<file path="src/rtl/csa_sub_seq_if.sv">
// Request/result handshake bundle for the sequential carry-select subtractor.
// Signal names are seen from the subtractor's side of the link.
interface csa_sub_seq_if #(
  parameter int WIDTH = 16
);
  logic             i_valid;
  logic             o_ready;
  logic [WIDTH-1:0] i_sub_term1;
  logic [WIDTH-1:0] i_sub_term2;
  logic             o_valid;
  logic             i_ready;
  logic [WIDTH-1:0] diff;
  logic             bout;
  logic             ovf;

  modport slave (
    input  i_valid, i_sub_term1, i_sub_term2, i_ready,
    output o_ready, o_valid, diff, bout, ovf
  );

  modport master (
    output i_valid, i_sub_term1, i_sub_term2, i_ready,
    input  o_ready, o_valid, diff, bout, ovf
  );
endinterface

</file>
<file path="src/rtl/csa_sub_seq.sv">
// Multi-cycle subtractor: DIFF = A - B, one 4-bit carry-select slice per clock, LSB slice first.
// state | meaning
// IDLE  | waiting for a request, o_ready=1
// RUN   | processing slice idx_q, one per edge
// DONE  | result held on diff/bout/ovf until i_ready
module csa_sub_seq #(
  parameter int WIDTH = 16,
  parameter int SLICE = 4
) (
  input  logic         i_clk,
  input  logic         i_rst_n,
  csa_sub_seq_if.slave bus
);
  localparam int NSLICE = WIDTH / SLICE;
  localparam int IDXW   = (NSLICE > 1) ? $clog2(NSLICE) : 1;

  typedef enum logic [1:0] {IDLE, RUN, DONE} state_t;

  state_t           state_q, state_d;
  logic [WIDTH-1:0] a_q, a_d;
  logic [WIDTH-1:0] bn_q, bn_d;
  logic [WIDTH-1:0] diff_q, diff_d;
  logic [IDXW-1:0]  idx_q, idx_d;
  logic             carry_q, carry_d;
  logic             bout_q, bout_d;
  logic             ovf_q, ovf_d;

  int unsigned      base;
  logic [SLICE-1:0] a_sl, bn_sl;
  logic [SLICE:0]   s0, s1, sel;

  always_ff @(posedge i_clk or negedge i_rst_n) begin
    if (!i_rst_n) begin
      state_q <= IDLE;
      a_q     <= '0;
      bn_q    <= '0;
      diff_q  <= '0;
      idx_q   <= '0;
      carry_q <= 1'b1;
      bout_q  <= 1'b0;
      ovf_q   <= 1'b0;
    end else begin
      state_q <= state_d;
      a_q     <= a_d;
      bn_q    <= bn_d;
      diff_q  <= diff_d;
      idx_q   <= idx_d;
      carry_q <= carry_d;
      bout_q  <= bout_d;
      ovf_q   <= ovf_d;
    end
  end

  always_comb begin
    state_d = state_q;
    a_d     = a_q;
    bn_d    = bn_q;
    diff_d  = diff_q;
    idx_d   = idx_q;
    carry_d = carry_q;
    bout_d  = bout_q;
    ovf_d   = ovf_q;

    // Both carry-in variants are formed; the stored inter-slice carry picks one.
    base  = int'(idx_q) * SLICE;
    a_sl  = a_q[base +: SLICE];
    bn_sl = bn_q[base +: SLICE];
    s0    = {1'b0, a_sl} + {1'b0, bn_sl};
    s1    = s0 + (SLICE+1)'(1);
    sel   = carry_q ? s1 : s0;

    unique case (state_q)
      IDLE: begin
        if (bus.i_valid) begin
          a_d     = bus.i_sub_term1;
          bn_d    = ~bus.i_sub_term2;
          carry_d = 1'b1;
          idx_d   = '0;
          diff_d  = '0;
          state_d = RUN;
        end
      end
      RUN: begin
        diff_d[base +: SLICE] = sel[SLICE-1:0];
        carry_d = sel[SLICE];
        idx_d   = idx_q + IDXW'(1);
        if (idx_q == IDXW'(NSLICE - 1)) begin
          state_d = DONE;
          bout_d  = ~sel[SLICE];
          // Operand signs differ (bn holds ~B) and result sign differs from A.
          ovf_d   = (a_q[WIDTH-1] == bn_q[WIDTH-1]) && (sel[SLICE-1] != a_q[WIDTH-1]);
        end
      end
      DONE: begin
        if (bus.i_ready) state_d = IDLE;
      end
      default: state_d = IDLE;
    endcase
  end

  assign bus.o_ready = (state_q == IDLE);
  assign bus.o_valid = (state_q == DONE);
  assign bus.diff    = diff_q;
  assign bus.bout    = bout_q;
  assign bus.ovf     = ovf_q;
endmodule

</file>
<file path="src/flat_wrapper.sv">
// flat-port wrapper written by rule: the top's interface ports become plain ports
module csa_sub_seq_flat 
#(
  parameter int WIDTH = 16,
  parameter int SLICE = 4
)
  (i_clk, i_rst_n, bus_i_valid, bus_i_sub_term1, bus_i_sub_term2, bus_i_ready, bus_o_ready, bus_o_valid, bus_diff, bus_bout, bus_ovf);
  csa_sub_seq_if #(.WIDTH(WIDTH)) bus_i ();
  input  logic i_clk;
  input  logic i_rst_n;
  input wire logic [$bits(bus_i.i_valid)-1:0] bus_i_valid;
  input wire logic [$bits(bus_i.i_sub_term1)-1:0] bus_i_sub_term1;
  input wire logic [$bits(bus_i.i_sub_term2)-1:0] bus_i_sub_term2;
  input wire logic [$bits(bus_i.i_ready)-1:0] bus_i_ready;
  output wire logic [$bits(bus_i.o_ready)-1:0] bus_o_ready;
  output wire logic [$bits(bus_i.o_valid)-1:0] bus_o_valid;
  output wire logic [$bits(bus_i.diff)-1:0] bus_diff;
  output wire logic [$bits(bus_i.bout)-1:0] bus_bout;
  output wire logic [$bits(bus_i.ovf)-1:0] bus_ovf;
  assign bus_i.i_valid = bus_i_valid;
  assign bus_i.i_sub_term1 = bus_i_sub_term1;
  assign bus_i.i_sub_term2 = bus_i_sub_term2;
  assign bus_i.i_ready = bus_i_ready;
  assign bus_o_ready = bus_i.o_ready;
  assign bus_o_valid = bus_i.o_valid;
  assign bus_diff = bus_i.diff;
  assign bus_bout = bus_i.bout;
  assign bus_ovf = bus_i.ovf;
  csa_sub_seq #(.WIDTH(WIDTH), .SLICE(SLICE)) u_core (.i_clk(i_clk), .i_rst_n(i_rst_n), .bus(bus_i));
endmodule
</file>
<file path="config.mk">
export PLATFORM = asap7
export DESIGN_NAME = csa_sub_seq_flat
export DESIGN_NICKNAME = d
export VERILOG_FILES = /design/src/rtl/csa_sub_seq_if.sv /design/src/rtl/csa_sub_seq.sv /design/src/flat_wrapper.sv
export SDC_FILE = /design/constraint.sdc
export NUM_CORES = 1
export LEC_CHECK = 0
export BUFFER_PORTS_ARGS = -buffer_cell BUFx4_ASAP7_75t_R
export CELL_PAD_IN_SITES_DETAIL_PLACEMENT = 1
export CELL_PAD_IN_SITES_GLOBAL_PLACEMENT = 1
export CORE_MARGIN = 2
export CORE_UTILIZATION = 35
export CORNER = BC
export CTS_CLUSTER_DIAMETER = 5
export CTS_CLUSTER_SIZE = 8
export DETAILED_ROUTE_END_ITERATION = 6
export GPL_ROUTABILITY_DRIVEN = 0
export PLACE_DENSITY = 0.65
export SKIP_LAST_GASP = 1
export SLEW_MARGIN = 40
export SYNTH_ARGS = -nofsm -noshare
export SYNTH_HDL_FRONTEND = slang
export SYNTH_SLANG_ARGS = --single-unit
</file>
<file path="constraint.sdc">
# times in ps, capacitances in fF
create_clock -name i_clk -period 380 [get_ports i_clk]
set_input_delay 38 -clock i_clk [delete_from_list [all_inputs] [get_ports i_clk]]
set_output_delay 38 -clock i_clk [all_outputs]
set_load 1 [all_outputs]
</file>
<file path="asap7_excerpts/config.mk">
# From asap7/config.mk (excerpt)
# The design's config.mk overrides what is set with ?=.
export DONT_USE_CELLS          = *x1p*_ASAP7* *xp*_ASAP7*
export DONT_USE_CELLS          += SDF* ICG*
export MIN_ROUTING_LAYER       ?= M2
export MIN_CLK_ROUTING_LAYER   ?= M4
export MAX_ROUTING_LAYER       ?= M7
</file>
<file path="asap7_excerpts/tech.lef">
# From asap7/lef/asap7_tech_1x_201209.lef (excerpt)
LAYER M1
  TYPE ROUTING ;
  DIRECTION VERTICAL ;
  PITCH 0.036 ;
  WIDTH 0.018 ;
END M1
LAYER M2
  TYPE ROUTING ;
  DIRECTION HORIZONTAL ;
  WIDTH 0.018 ;
  PITCH 0.045 0.036 ;
END M2
LAYER M3
  TYPE ROUTING ;
  DIRECTION VERTICAL ;
  PITCH 0.036 ;
  WIDTH 0.018 ;
END M3
LAYER M4
  TYPE ROUTING ;
  DIRECTION HORIZONTAL ;
  PITCH 0.048 ;
  WIDTH 0.024 ;
END M4
LAYER M5
  TYPE ROUTING ;
  DIRECTION VERTICAL ;
  PITCH 0.048 ;
  WIDTH 0.024 ;
END M5
LAYER M6
  TYPE ROUTING ;
  DIRECTION HORIZONTAL ;
  PITCH 0.064 ;
  WIDTH 0.032 ;
END M6
LAYER M7
  TYPE ROUTING ;
  DIRECTION VERTICAL ;
  PITCH 0.064 ;
  WIDTH 0.032 ;
  TYPE ROUTING ;
  DIRECTION VERTICAL ;
END M7
# From asap7/lef/asap7sc7p5t_28_R_1x_220121a.lef (excerpt)
SITE asap7sc7p5t
  CLASS CORE ;
  SIZE 0.054 BY 0.270 ;
END asap7sc7p5t
</file>
<file path="asap7_excerpts/setRC.tcl">
# From asap7/setRC.tcl (excerpt)
# Resistance in kohm and capacitance in fF, per um of wire. Final timing uses extracted values instead.
set_layer_rc -layer M2 -resistance 4.62311E-02 -capacitance 1.84542E-01
set_layer_rc -layer M3 -resistance 3.63251E-02 -capacitance 1.53955E-01
set_layer_rc -layer M4 -resistance 2.03083E-02 -capacitance 1.89434E-01
set_layer_rc -layer M5 -resistance 1.93005E-02 -capacitance 1.71593E-01
set_layer_rc -layer M6 -resistance 1.18619E-02 -capacitance 1.76146E-01
set_layer_rc -layer M7 -resistance 1.25311E-02 -capacitance 1.47030E-01
set_wire_rc -signal -resistance 3.23151E-02 -capacitance 1.73323E-01
set_wire_rc -clock -resistance 5.13971E-02 -capacitance 1.44549E-01
</file>
<file path="asap7_excerpts/cells.lib">
/* Excerpt of the cell library that the flow read, with its values unchanged. It holds, for a
   selection of cell families, the type with the most total area after synthesis of the first run.
   It also covers part of the worst setup path after layout of the first run. Some of that path's
   arcs have their delay table, with only the index points near the path's slews and loads. Units
   and nominal conditions, the same in each file, are given once. Everything else is left out. */
/* asap7/lib/NLDM/asap7sc7p5t_AO_RVT_FF_nldm_211120.lib.gz */
library (asap7sc7p5t_AO_RVT_FF_nldm_211120) {
  delay_model : table_lookup;
  capacitive_load_unit (1,ff);
  leakage_power_unit : "1pW";
  time_unit : "1ps";
  voltage_unit : "1V";
  input_threshold_pct_fall : 50;
  input_threshold_pct_rise : 50;
  nom_temperature : 0;
  nom_voltage : 0.77;
  output_threshold_pct_fall : 50;
  output_threshold_pct_rise : 50;
  slew_lower_threshold_pct_fall : 10;
  slew_lower_threshold_pct_rise : 10;
  slew_upper_threshold_pct_fall : 90;
  slew_upper_threshold_pct_rise : 90;
  operating_conditions (PVT_0P77V_0C) {
    process : 1;
    temperature : 0;
    voltage : 0.77;
  }
  lu_table_template (delay_template_7x7_x1) {
    variable_1 : input_net_transition;
    variable_2 : total_output_net_capacitance;
  }
  cell (AO211x2_ASAP7_75t_R) {
    area : 0.23328;
    pin (Y) {
      direction : output;
      function : "(A1 * A2) + (B) + (C)";
      timing () {
        related_pin : "A1";
        timing_sense : positive_unate;
        timing_type : combinational;
        cell_rise (delay_template_7x7_x1) {
          index_1 ("20, 40");
          index_2 ("1.44, 2.88, 5.76");
          values ( \
            "24.9326, 27.627, 32.1979", \
            "30.0757, 32.8025, 37.4103" \
          );
        }
      }
    }
    pin (A1) {
      direction : input;
      capacitance : 0.99904;
    }
    pin (A2) {
      direction : input;
      capacitance : 0.946684;
    }
    pin (B) {
      direction : input;
      capacitance : 0.903784;
    }
    pin (C) {
      direction : input;
      capacitance : 0.944065;
    }
  }
  cell (AO21x1_ASAP7_75t_R) {
    area : 0.08748;
    leakage_power () {
      value : 82.0151;
    }
    pin (Y) {
      direction : output;
      function : "(A1 * A2) + (B)";
    }
    pin (A1) {
      direction : input;
      capacitance : 0.620008;
    }
    pin (A2) {
      direction : input;
      capacitance : 0.634173;
    }
    pin (B) {
      direction : input;
      capacitance : 0.634463;
    }
  }
}
/* asap7/lib/NLDM/asap7sc7p5t_INVBUF_RVT_FF_nldm_220122.lib.gz */
library (asap7sc7p5t_INVBUF_RVT_FF_nldm_211120) {
  lu_table_template (delay_template_7x7_x1) {
    variable_1 : input_net_transition;
    variable_2 : total_output_net_capacitance;
  }
  cell (INVx1_ASAP7_75t_R) {
    area : 0.04374;
    leakage_power () {
      value : 32.6162;
    }
    pin (Y) {
      direction : output;
      function : "!A";
      timing () {
        related_pin : "A";
        timing_sense : negative_unate;
        timing_type : combinational;
        cell_fall (delay_template_7x7_x1) {
          index_1 ("10, 20");
          index_2 ("0.72, 1.44, 2.88");
          values ( \
            "5.91043, 7.93671, 11.3697", \
            "7.4414, 10.1602, 14.3589" \
          );
        }
      }
    }
    pin (A) {
      direction : input;
      capacitance : 0.683716;
    }
  }
}
/* asap7/lib/NLDM/asap7sc7p5t_SIMPLE_RVT_FF_nldm_211120.lib.gz */
library (asap7sc7p5t_SIMPLE_RVT_FF_nldm_250407) {
  lu_table_template (delay_template_7x7) {
    variable_1 : input_net_transition;
    variable_2 : total_output_net_capacitance;
  }
  cell (AND2x2_ASAP7_75t_R) {
    area : 0.08748;
    cell_leakage_power : 91.3895;
    leakage_power () {
      value : 91.3895;
    }
    pin (Y) {
      direction : output;
      function : "(A * B)";
    }
    pin (A) {
      direction : input;
      capacitance : 0.565527;
    }
    pin (B) {
      direction : input;
      capacitance : 0.577011;
    }
  }
  cell (NAND2x1_ASAP7_75t_R) {
    area : 0.08748;
    pin (Y) {
      direction : output;
      function : "(!A) + (!B)";
      timing () {
        related_pin : "A";
        timing_sense : negative_unate;
        timing_type : combinational;
        cell_fall (delay_template_7x7) {
          index_1 ("5, 10, 20, 40");
          index_2 ("0.72, 1.44");
          values ( \
            "5.66927, 7.16922", \
            "6.52672, 8.19198", \
            "7.63134, 9.55224", \
            "8.94421, 11.3913" \
          );
        }
      }
    }
    pin (A) {
      direction : input;
      capacitance : 1.07898;
    }
    pin (B) {
      direction : input;
      capacitance : 1.08055;
    }
  }
  cell (OR4x1_ASAP7_75t_R) {
    area : 0.10206;
    pin (Y) {
      direction : output;
      function : "(A) + (B) + (C) + (D)";
      timing () {
        related_pin : "C";
        timing_sense : positive_unate;
        timing_type : combinational;
        cell_fall (delay_template_7x7) {
          index_1 ("10, 20, 40");
          index_2 ("0.72, 1.44");
          values ( \
            "25.9044, 28.7735", \
            "27.6714, 30.5369", \
            "30.6466, 33.6204" \
          );
        }
      }
    }
    pin (A) {
      direction : input;
      capacitance : 0.65693;
    }
    pin (B) {
      direction : input;
      capacitance : 0.613645;
    }
    pin (C) {
      direction : input;
      capacitance : 0.612334;
    }
    pin (D) {
      direction : input;
      capacitance : 0.630443;
    }
  }
}
/* asap7/lib/NLDM/asap7sc7p5t_SEQ_RVT_FF_nldm_220123.lib */
library (asap7sc7p5t_SEQ_RVT_FF_nldm_220123) {
  lu_table_template (delay_template_7x7) {
    variable_1 : input_net_transition;
    variable_2 : total_output_net_capacitance;
  }
  cell (DFFASRHQNx1_ASAP7_75t_R) {
    area : 0.37908;
    leakage_power () {
      value : 190.671;
    }
    pin (QN) {
      direction : output;
      function : "IQN";
      timing () {
        related_pin : "CLK";
        timing_sense : non_unate;
        timing_type : rising_edge;
        cell_fall (delay_template_7x7) {
          index_1 ("10, 20, 40");
          index_2 ("2.88, 5.76, 11.52");
          values ( \
            "48.2945, 57.9249, 73.4601", \
            "51.0991, 60.73, 76.2625", \
            "55.2367, 64.8754, 80.4174" \
          );
        }
      }
    }
    pin (CLK) {
      direction : input;
      capacitance : 0.503152;
    }
    pin (D) {
      direction : input;
      capacitance : 0.623429;
    }
    pin (RESETN) {
      direction : input;
      capacitance : 0.802909;
    }
    pin (SETN) {
      direction : input;
      capacitance : 1.16446;
    }
    ff (IQN,IQNN) {
      clear : "!SETN";
      clocked_on : "CLK";
      next_state : "!D";
      preset : "!RESETN";
    }
  }
}
</file>
=== Use of the excerpt's cells after synthesis of the first run ===
{| class="wikitable"
|+ Instances and area
! library cell !! count !! area of all instances (um^2)
|-
| DFFASRHQNx1 || 55 || 20.849
|-
| AND2x2 || 33 || 2.887
|-
| AO21x1 || 23 || 2.012
|-
| INVx1 || 42 || 1.837
|-
| NAND2x1 || 15 || 1.312
|-
| AO211x2 || 4 || 0.933
|-
| OR4x1 || 3 || 0.306
|-
| types not in the excerpt (22) || 121 || 12.962
|-
| all cells || 296 || 43.098
|}

=== Slew, load and delay along the final worst setup path of the first run ===
With extracted wires. A load is pins plus wire; the timer also models wire resistance, so a delay can differ from the table's value at that load.

* Path type: reg-to-reg
* Launch clock arrival: 43.7 ps

{| class="wikitable"
|+ Arcs
! library cell !! arc !! edges !! wire delay to the input (ps) !! input transition (ps) !! load capacitance (fF) !! arc delay (ps) !! output arrival (ps)
|-
| DFFASRHQNx1 || CLK -> QN || rise -> fall || 0.0 || 22.3 || 2.92 || 51.6 || 95.3
|-
| BUFx3 || A -> Y || fall -> fall || 0.3 || 27.4 || 10.41 || 26.4 || 122.0
|-
| INVx2 || A -> Y || fall -> rise || 0.7 || 22.2 || 11.05 || 23.0 || 145.7
|-
| AO211x2 || A1 -> Y || rise -> rise || 0.7 || 37.9 || 2.73 || 31.9 || 178.3
|-
| NAND2x1 || A -> Y || rise -> fall || 0.3 || 13.8 || 0.81 || 7.2 || 185.7
|-
| OA21x2 || B -> Y || fall -> fall || 0.1 || 8.4 || 3.23 || 16.0 || 201.8
|-
| MAJx2 || C -> Y || fall -> fall || 0.4 || 13.0 || 0.80 || 20.4 || 222.7
|-
| INVx1 || A -> Y || fall -> rise || 0.1 || 7.1 || 1.14 || 6.9 || 229.7
|-
| MAJx2 || C -> Y || rise -> rise || 0.1 || 9.1 || 2.17 || 19.3 || 249.1
|-
| FAx1 || A -> SN || rise -> rise || 0.2 || 11.3 || 0.73 || 27.0 || 276.3
|-
| BUFx3 || A -> Y || rise -> rise || 0.1 || 25.0 || 4.69 || 20.1 || 296.5
|-
| INVx1 || A -> Y || rise -> fall || 0.4 || 13.3 || 1.51 || 8.8 || 305.6
|-
| OR4x1 || C -> Y || fall -> fall || 0.1 || 10.9 || 0.82 || 26.4 || 332.1
|-
| INVx1 || A -> Y || fall -> rise || 0.1 || 11.0 || 0.73 || 6.8 || 339.0
|-
| OA21x2 || A2 -> Y || rise -> rise || 0.1 || 7.7 || 0.70 || 14.6 || 353.7
|-
| OR3x1 || C -> Y || rise -> rise || 0.0 || 6.7 || 0.66 || 11.2 || 365.0
|}

* Arrival time: 365.0 ps
* Required time: 412.4 ps
* Setup slack: 47.3 ps

==> results.cfg, run 1 <==
[setup_path]
start_kind = register
worst_path_largest_cell_delay_ps = 52
slowest_stage = DFFASRHQNx1
r2r_end = u_core.bus.ovf
crit_chain = BUFx3 -> INVx2 -> AO211x2 -> NAND2x1 -> OA21x2 -> MAJx2 -> INVx1 -> MAJx2 -> FAx1 -> BUFx3 -> INVx1 -> OR4x1 -> INVx1 -> OA21x2 -> OR3x1
startpoint = u_core.idx_q[1]
r2r_slack_ps = 47
crit_cells = 15
crit_buf_inv = 6
worstPathMaxFanout = 12
crit_required_ps = 412
cp-endpoint = u_core.bus.ovf
rr_startpoint = u_core.idx_q[1]
path_delay_family = buffers and inverters
cp_common_cell = INVx1
endpoint_kind = register
crit_arrival_ps = 365
critPathKind = reg -> reg
reg2reg_depth = 15

[placed_design]
placed_cell_area_sq_um = 52.6
hpwl_microns = 681
numPortBuffers = 55
dp_slack_ps = 49.8

[synthesis]
yosysWarnings = 1
synth_seq_cells = 55
ys_top_cells_by_count = 55 x DFFASRHQNx1, 42 x INVx1, 33 x AND2x2, 23 x AO21x1
synth.area.top_cells = DFFASRHQNx1 48%, AND2x2 6.7%, AO21x1 4.7%, INVx1 4.3%, AOI21x1 4.1%
synth_top_area_frac = 0.484
synth_flop_cell = DFFASRHQNx1
async_flop_share = 1.00
synth.most_common_cell = DFFASRHQNx1
postSynthAreaPerCell_sq_um = 0.146
syn_area_sq_um = 43.1
yosysSeqAreaShare = 0.484
synth_top_area_cell = DFFASRHQNx1
netlist_instances = 296
yosysUniqueCellTypes = 29

[clock_network]
cts_resized = 0
clockRootBuffer = BUFx4
postCtsSetupBuffers = 0
cts_tree = built
worstSkewPairLatency_ps = 45
cts_htree_levels = 2
cts_inserted_buffers = 5
path_clk_slew_ps = 22
cts_sinks = 55
clk_path_buf_depth = 2
hold_buffers = 2

[timing]
rsz0062_at_grt = false
finClkSkew_ps = 3.58
fin_tns_setup_ps = 0
layout_setup_ws_ps = 47.3
setup_viol = 0
hold_viol = 0
finalMaxSlewViolations = 0
min_period_ps = 333
timing.fmax_mhz = 3010
max_slew_margin = 0.522
whs_ps = 7.15
max_slew.worst_pin.slew_ps = 153
fin_crit_sh = 0.875

[global_route]
grt_max_degree = 56
track_usage = 0.0488
gr-total-overflow = 0
grt_pass1_vias = 2737
grt_pass1_wl_mm = 1.46

[floorplanning]
core_region_area_sq_um = 119
num_io_pins = 56
die_y_microns = 15.1
die_w_microns = 15.1
die-area_sq_um = 228
std_cell_rows = 40
start_util = 0.362

[final_layout]
drive_gt1_frac = 0.347
final_area_sq_um = 54.1
antennaDiodeCount = 0
fill_cells = 799
area_growth_pct = 25.6
nNetsFinal = 443

[run]
drv_cap = 0

[outcome]
status = finished, final reports clean

[routing]
drc = 0
ant_nets = 0
drtIter0Drc = 43
vias = 2884
detail_route.first_pass.iterations = 3
wl_per_cell_microns = 1.81
viasPerCell = 5.93
wirelength_microns = 880

[worst_hold_path]
min_path_type = in -> async
==> how the worst min path moves through the flow <==
| stage | to | slack, ps | cells past startpoint |
|---|---|---|---|
| floorplan | u_core.carry_q | 12 | 0 |
| CTS | u_core.bn_q[10] | 0.03 | 2 |
| finish | u_core.a_q[4] | 7 | 1 |
| detailed placement | u_core.bus.diff[13] | 39 | 1 |
| global placement | u_core.bus.diff[15] | 39 | 1 |
| global route | u_core.a_q[3] | 6 | 2 |
==> stage by stage <==
step | std cells | util
final | 486 | 0.455
after global routing | 486 | 0.455
after CTS | 484 | 0.454
after detailed placement | 474 | 0.442
after global placement | 474 | 0.442
after floorplan | 350 | -
==> cells by family (layout without fill, tap and decap cells) <==
logic type               after synthesis  after routing  synth area share
AO/OA/AOI/OAI                         86             86             0.234
XOR/XNOR                               3              3            0.0115
adder cells (fa/ha/maj)                4              4            0.0156
buffers and inverters                 59            115            0.0734
flip-flops                            55             55             0.484
other                                  1             55           0.00101
AND/OR/NAND/NOR                       88             88             0.181
==> worst register-to-register path, delay by kind of cell, from the launching register on <==
| family | cells | stage delay, ps |
|---|---|---|
| buffers and inverters | 6 | 94 |
| flip-flops | 1 | 52 |
| AND/OR/NAND/NOR | 3 | 45 |
| adder cells (fa/ha/maj) | 3 | 67 |
| AO/OA/AOI/OAI | 3 | 63 |
==> registers in the layout (all words and copies together) (netlist names) <==
register / flops
u_core.a_q: 16
u_core.bn_q: 16
u_core.bus.diff: 16
u_core.idx_q: 2
u_core.state_q: 2
u_core.bus.bout: 1
u_core.bus.ovf: 1
u_core.carry_q: 1
==> final cells by class <==
| class | count | area [sq um] | area share |
|---|---|---|---|
| multi-input combinational | 181 | 19.0 | 0.352 |
| inverter | 43 | 1.90 | 0.0350 |
| tap | 80 | 2.33 | 0.0431 |
| timing repair buffer | 64 | 6.40 | 0.118 |
| tie | 55 | 2.41 | 0.0444 |
| clock buffer | 8 | 1.21 | 0.0224 |
| sequential | 55 | 20.8 | 0.385 |
==> per-layer routing <==
metal | vias up | wire length [microns] | share of wire | GRT usage
M7 | - | 0 | 0 | 0
M6 | 0 | 0 | 0 | 0
M5 | 0 | 32 | 0.036 | 0.0142
M4 | 31 | 67 | 0.076 | 0.0232
M3 | 112 | 395 | 0.45 | 0.0885
M2 | 1614 | 384 | 0.44 | 0.114
M1 | 1127 | - | - | -
==> cell usage in the layout (no fill, tap or decap), types with 14 or more instances in the layout <==
cell type and count:
BUFx4 60, DFFASRHQNx1 55, TIEHIx1 55, INVx1 42, AND2x2 33, AO21x1 23, NOR2x1 15, NAND2x1 15
AOI21x1 15, OR3x1 14
Power of run 1 is not shown: default switching activity piles up to over one toggle a cycle in this logic, so the estimate is an artifact.
==> run 2, diff against run 1 <==
--- a/config.mk
+++ b/config.mk
@@ -9,13 +9,13 @@
 export CELL_PAD_IN_SITES_DETAIL_PLACEMENT = 1
 export CELL_PAD_IN_SITES_GLOBAL_PLACEMENT = 1
 export CORE_MARGIN = 2
-export CORE_UTILIZATION = 35
+export CORE_UTILIZATION = 43
 export CORNER = BC
 export CTS_CLUSTER_DIAMETER = 5
 export CTS_CLUSTER_SIZE = 8
 export DETAILED_ROUTE_END_ITERATION = 6
 export GPL_ROUTABILITY_DRIVEN = 0
-export PLACE_DENSITY = 0.65
+export PLACE_DENSITY = 0.77
 export SKIP_LAST_GASP = 1
 export SLEW_MARGIN = 40
 export SYNTH_ARGS = -nofsm -noshare
==> results.cfg, run 2 (synthesis results as in run 1) <==
[outcome]
status = finished, final reports clean

[final_layout]
mostFrequentLayoutCells = 55 x BUFx4, 55 x DFFASRHQNx1, 55 x TIEHIx1
fin_util = 0.554
final_area_sq_um = 53.5
nNetsFinal = 444
drive_gt1_frac = 0.349
seq_area_sq_um = 20.8
fill_cells = 701
layout.cells.non_filler = 479
multiInputGateArea_sq_um = 19.0
area_growth_pct = 24.2
antennaDiodeCount = 0

[routing]
wl_m4_microns = 69
viasPerCell = 5.96
wl_m2_microns = 347
drtIter0Drc = 74
wl_m3_microns = 411
vias = 2855
detail_route.first_pass.iterations = 3
ant_nets = 0
wl_per_cell_microns = 1.80
wirelength_microns = 864
drc = 0

[setup_path]
start_kind = register
crit_required_ps = 411
cp_common_cell = INVx1
endpoint_kind = register
r2r_slack_ps = 32
crit_arrival_ps = 379
reg2reg_depth = 14
worstPathMaxFanout = 13
slowest_stage = DFFASRHQNx1
critPathKind = reg -> reg
startpoint = u_core.idx_q[1]
rr_startpoint = u_core.idx_q[1]
worst_path_largest_cell_delay_ps = 78
r2r_end = u_core.bus.ovf
crit_chain = INVx2 -> AO211x2 -> NAND2x1 -> OA21x2 -> MAJx2 -> INVx1 -> MAJx2 -> FAx1 -> BUFx3 -> INVx1 -> OR4x1 -> INVx1 -> OA21x2 -> OR3x1

[global_route]
grt_pass1_vias = 2867
gr-total-overflow = 0
track_usage = 0.0551
grt_pass1_wl_mm = 1.44
grt_max_degree = 56

[floorplanning]
num_io_pins = 56
std_cell_rows = 36
die_w_microns = 14.0
start_util = 0.446
die_y_microns = 14.0
core_region_area_sq_um = 96.6
die-area_sq_um = 196

[timing]
min_period_ps = 348
max_slew.worst_pin.slew_ps = 147
timing.fmax_mhz = 2870
finalMaxSlewViolations = 0
fin_crit_sh = 0.916
hold_viol = 0
setup_viol = 0
rsz0062_at_grt = false
fin_tns_setup_ps = 0
max_slew_margin = 0.541
finClkSkew_ps = 5.19

[worst_hold_path]
min_path_type = in -> async

[clock_network]
path_clk_slew_ps = 35
cts_htree_levels = 2
cts_resized = 0
clk_path_buf_depth = 2
cts_tree = built
postCtsSetupBuffers = 0
worstSkewPairLatency_ps = 43
clockRootBuffer = BUFx2
cts_inserted_buffers = 5
cts_sinks = 55

[placed_design]
hpwl_microns = 692
placed_cells = 467
numPortBuffers = 55
placed_cell_area_sq_um = 52.5

[run]
drv_cap = 0
-- run 2: layout make-up --
class,instances,share of cell area
flip-flops and latches,55,0.390
multi-input cells,181,0.356
repair buffers,65,0.121
tie cells,55,0.0449
well taps,72,0.0392
inverters,43,0.0354
clock buffers,8,0.0139
-- run 2: layer usage --
metal	vias up	GRT usage	part of all wire
M6	0	0	0
M2	1570	0.122	0.40
M7	-	0	0
M1	1128	-	-
M5	0	0.0171	0.042
M3	122	0.109	0.48
M4	35	0.0209	0.080
-- run 2: through the flow --
stage,hold slack [ps],setup WS (ps)
detailed placement,38.5,40.5
floorplan,12.2,27.4
CTS,0.250,34.1
global route,5.97,20.7
global placement,38.4,46.3
finish,1.99,32.0
-- run 2: critical path, delay by kind of cell, from the launching register on --
family | cells | cell delay [ps]
fa+ha+maj | 3 | 67
flops | 1 | 78
simple gates | 3 | 44
buf+inv | 5 | 79
compound gates | 3 | 65
-- run 2: timing repair --
action,in CTS,in global routing
hold buffers,0,4
endpoints found under the hold margin,0,4
setup endpoints to repair,0,0
-- run 2: how the worst max path moves through the flow --
stage	slack (ps)	cells past startpoint	end
final	32	14	u_core.bus.ovf
after global routing	21	14	u_core.bus.ovf
after CTS	34	14	u_core.bus.ovf
after detailed placement	40	14	u_core.bus.ovf
after global placement	46	14	u_core.bus.ovf
after floorplan	27	14	u_core.bus.ovf
Power of run 2 is left out for the same reason.
==> run 3, diff against run 2 <==
--- a/config.mk
+++ b/config.mk
@@ -5,6 +5,7 @@
 export SDC_FILE = /design/constraint.sdc
 export NUM_CORES = 1
 export LEC_CHECK = 0
+export ABC_AREA = 1
 export BUFFER_PORTS_ARGS = -buffer_cell BUFx4_ASAP7_75t_R
 export CELL_PAD_IN_SITES_DETAIL_PLACEMENT = 1
 export CELL_PAD_IN_SITES_GLOBAL_PLACEMENT = 1
@@ -15,7 +16,8 @@
 export CTS_CLUSTER_SIZE = 8
 export DETAILED_ROUTE_END_ITERATION = 6
 export GPL_ROUTABILITY_DRIVEN = 0
-export PLACE_DENSITY = 0.77
+export PLACE_DENSITY = 0.76
+export SKIP_CTS_REPAIR_TIMING = 1
 export SKIP_LAST_GASP = 1
 export SLEW_MARGIN = 40
 export SYNTH_ARGS = -nofsm -noshare
==> results.cfg, run 3 <==
[outcome]
status = finished, final reports clean

[synthesis]
syn_area_sq_um = 47.1
yosysSeqAreaShare = 0.443
synth_flop_cell = DFFASRHQNx1
ys_top_cells_by_count = 61 x INVx1, 55 x DFFASRHQNx1, 53 x NOR2x1, 39 x AO21x1, 17 x AOI21x1
synth.area.top_cells = DFFASRHQNx1 44%, NOR2x1 9.8%, AO21x1 7.2%, INVx1 5.7%, OAI22x1 5.0%
synth_compound_area_frac = 0.237
netlist_instances = 337
post_synth_xor_area_fraction = 0.0102
synth_top_area_frac = 0.443
synth_fa_ha_area_frac = 0.00867
synth_seq_cells = 55
synth.most_common_cell = INVx1
postSynthAreaPerCell_sq_um = 0.140
async_flop_share = 1.00
yosysWarnings = 1
yosysUniqueCellTypes = 28
synth_top_area_cell = DFFASRHQNx1
synthSimpleGateAreaFrac = 0.207
synth_comb_area_leader = compound AO/OA/AOI/OAI gates

[floorplanning]
core_region_area_sq_um = 106
start_util = 0.443
die_y_microns = 14.5
die-area_sq_um = 209
die_w_microns = 14.5
std_cell_rows = 38
num_io_pins = 56

[clock_network]
cts_tree = built
cts_htree_levels = 2
cts_inserted_buffers = 5
clockRootBuffer = BUFx2
clk_path_buf_depth = 2
path_clk_slew_ps = 37
worstSkewPairLatency_ps = 45
cts_sinks = 55

[routing]
topRoutingLayerUsed = M5
ant_nets = 0
wl_per_cell_microns = 1.91
viasPerCell = 6.02
drc = 0
wirelength_mm = 1.01
detail_route.first_pass.iterations = 2
drtIter0Drc = 58
vias = 3178
wl_m3_microns = 509
wl_m2_microns = 377
wl_m4_microns = 86

[timing]
max_slew_margin = 0.616
finalMaxSlewViolations = 0
setup_viol = 0
fin_crit_sh = 0.952
fin_tns_setup_ps = 0
rsz0062_at_grt = false
max_slew.worst_pin.slew_ps = 123
hold_viol = 0
timing.fmax_mhz = 2760
whs_ps = 6.98
min_period_ps = 362
finClkSkew_ps = 6.12

[final_layout]
nNetsFinal = 490
mostFrequentLayoutCells = 61 x INVx1, 55 x BUFx4, 55 x DFFASRHQNx1, 55 x TIEHIx1, 53 x NOR2x1
fill_cells = 776
drive_gt1_frac = 0.250
antennaDiodeCount = 0
final_common_cell = INVx1
area_growth_pct = 22.7

[worst_hold_path]
min_path_type = in -> reg
holdPathEnd = u_core.a_q[7]
min_path_cells = 2
hp-start = bus_i_sub_term1[7]

[placed_design]
numPortBuffers = 55
hpwl_microns = 810

[run]
drv_cap = 0

[global_route]
track_usage = 0.0589
gr-total-overflow = 0
grt_pass1_vias = 3127
grt_pass1_wl_mm = 1.62
grt_max_degree = 56

[setup_path]
critPathKind = reg -> reg
start_kind = register
reg2reg_depth = 10
r2r_slack_ps = 18
crit_arrival_ps = 392
rr_startpoint = u_core.idx_q[1]
crit_required_ps = 410
endpoint_kind = register
r2r_end = u_core.bus.ovf
worstPathMaxFanout = 9
[run 3: cell types whose count changed after synthesis, sizes merged, moves of 10 or more]
cell   previous run  this run
AO21             23        39
OA211            11         1
INV              43        64
NAND2            15        26
OR3              14         0
NOR2             15        60
AND2             33         8
[run 3: worst max-delay path: stages, from the launching register on]
cell and delay (ps):
DFFASRHQNx1 75, INVx2 38, NOR2x1 29, AO221x1 40, FAx1 72, INVx1 21, NAND2x2 16, OAI21x1 14
NAND2x2 20, AOI21x1 10, AOI21x1 10
[run 3: final cells by class]
class	count	area, sq um	share of cell area
clock buffer	7	0.773	0.0134
tap	76	2.22	0.0384
multi-input combinational	202	21.8	0.377
tie	55	2.41	0.0416
timing repair buffer	69	6.88	0.119
inverter	64	2.84	0.0492
sequential	55	20.8	0.361
[run 3: worst max-delay path by stage]
stage | from | to | slack [ps] | cells past startpoint
2_1_floorplan | u_core.idx_q[0] | u_core.bus.ovf | 38 | 14
3_3_place_gp | u_core.idx_q[1] | u_core.bus.ovf | 23 | 11
3_5_place_dp | u_core.idx_q[1] | u_core.bus.ovf | 16 | 11
4_1_cts | u_core.idx_q[1] | u_core.bus.ovf | 10 | 11
5_1_grt | u_core.idx_q[1] | u_core.bus.ovf | 3 | 10
6_report | u_core.idx_q[1] | u_core.bus.ovf | 18 | 10
[run 3: metal layers]
| metal | GRT usage | vias to the layer above |
|---|---|---|
| M4 | 0.0245 | 32 |
| M6 | 0 | 0 |
| M3 | 0.120 | 135 |
| M7 | 0 | - |
| M1 | - | 1229 |
| M5 | 0.0164 | 0 |
| M2 | 0.126 | 1782 |
[run 3: stage by stage]
step	cell area [sq um]	instances	utilization	setup slack [ps]
3_3_place_gp	56.2	513	0.529	22.9
2_1_floorplan	49.5	391	-	37.9
3_5_place_dp	56.5	515	0.532	16.3
4_1_cts	57.3	522	0.539	10.0
6_report	57.8	528	0.543	18.3
5_1_grt	57.8	528	0.543	3.03
[run 3: logic make-up (layout without fill, tap and decap cells)]
kind of cell               after synthesis  in the layout
xor gates and xnor gates                 3              3
and+or+nand+nor                         97             97
other                                    1             55
DFF                                     55             55
AOI/OAI and AO/OA                      100            100
buffers and inverters                   79            140
adders and majority gates                2              2
Power of run 3 is left out for the same reason.
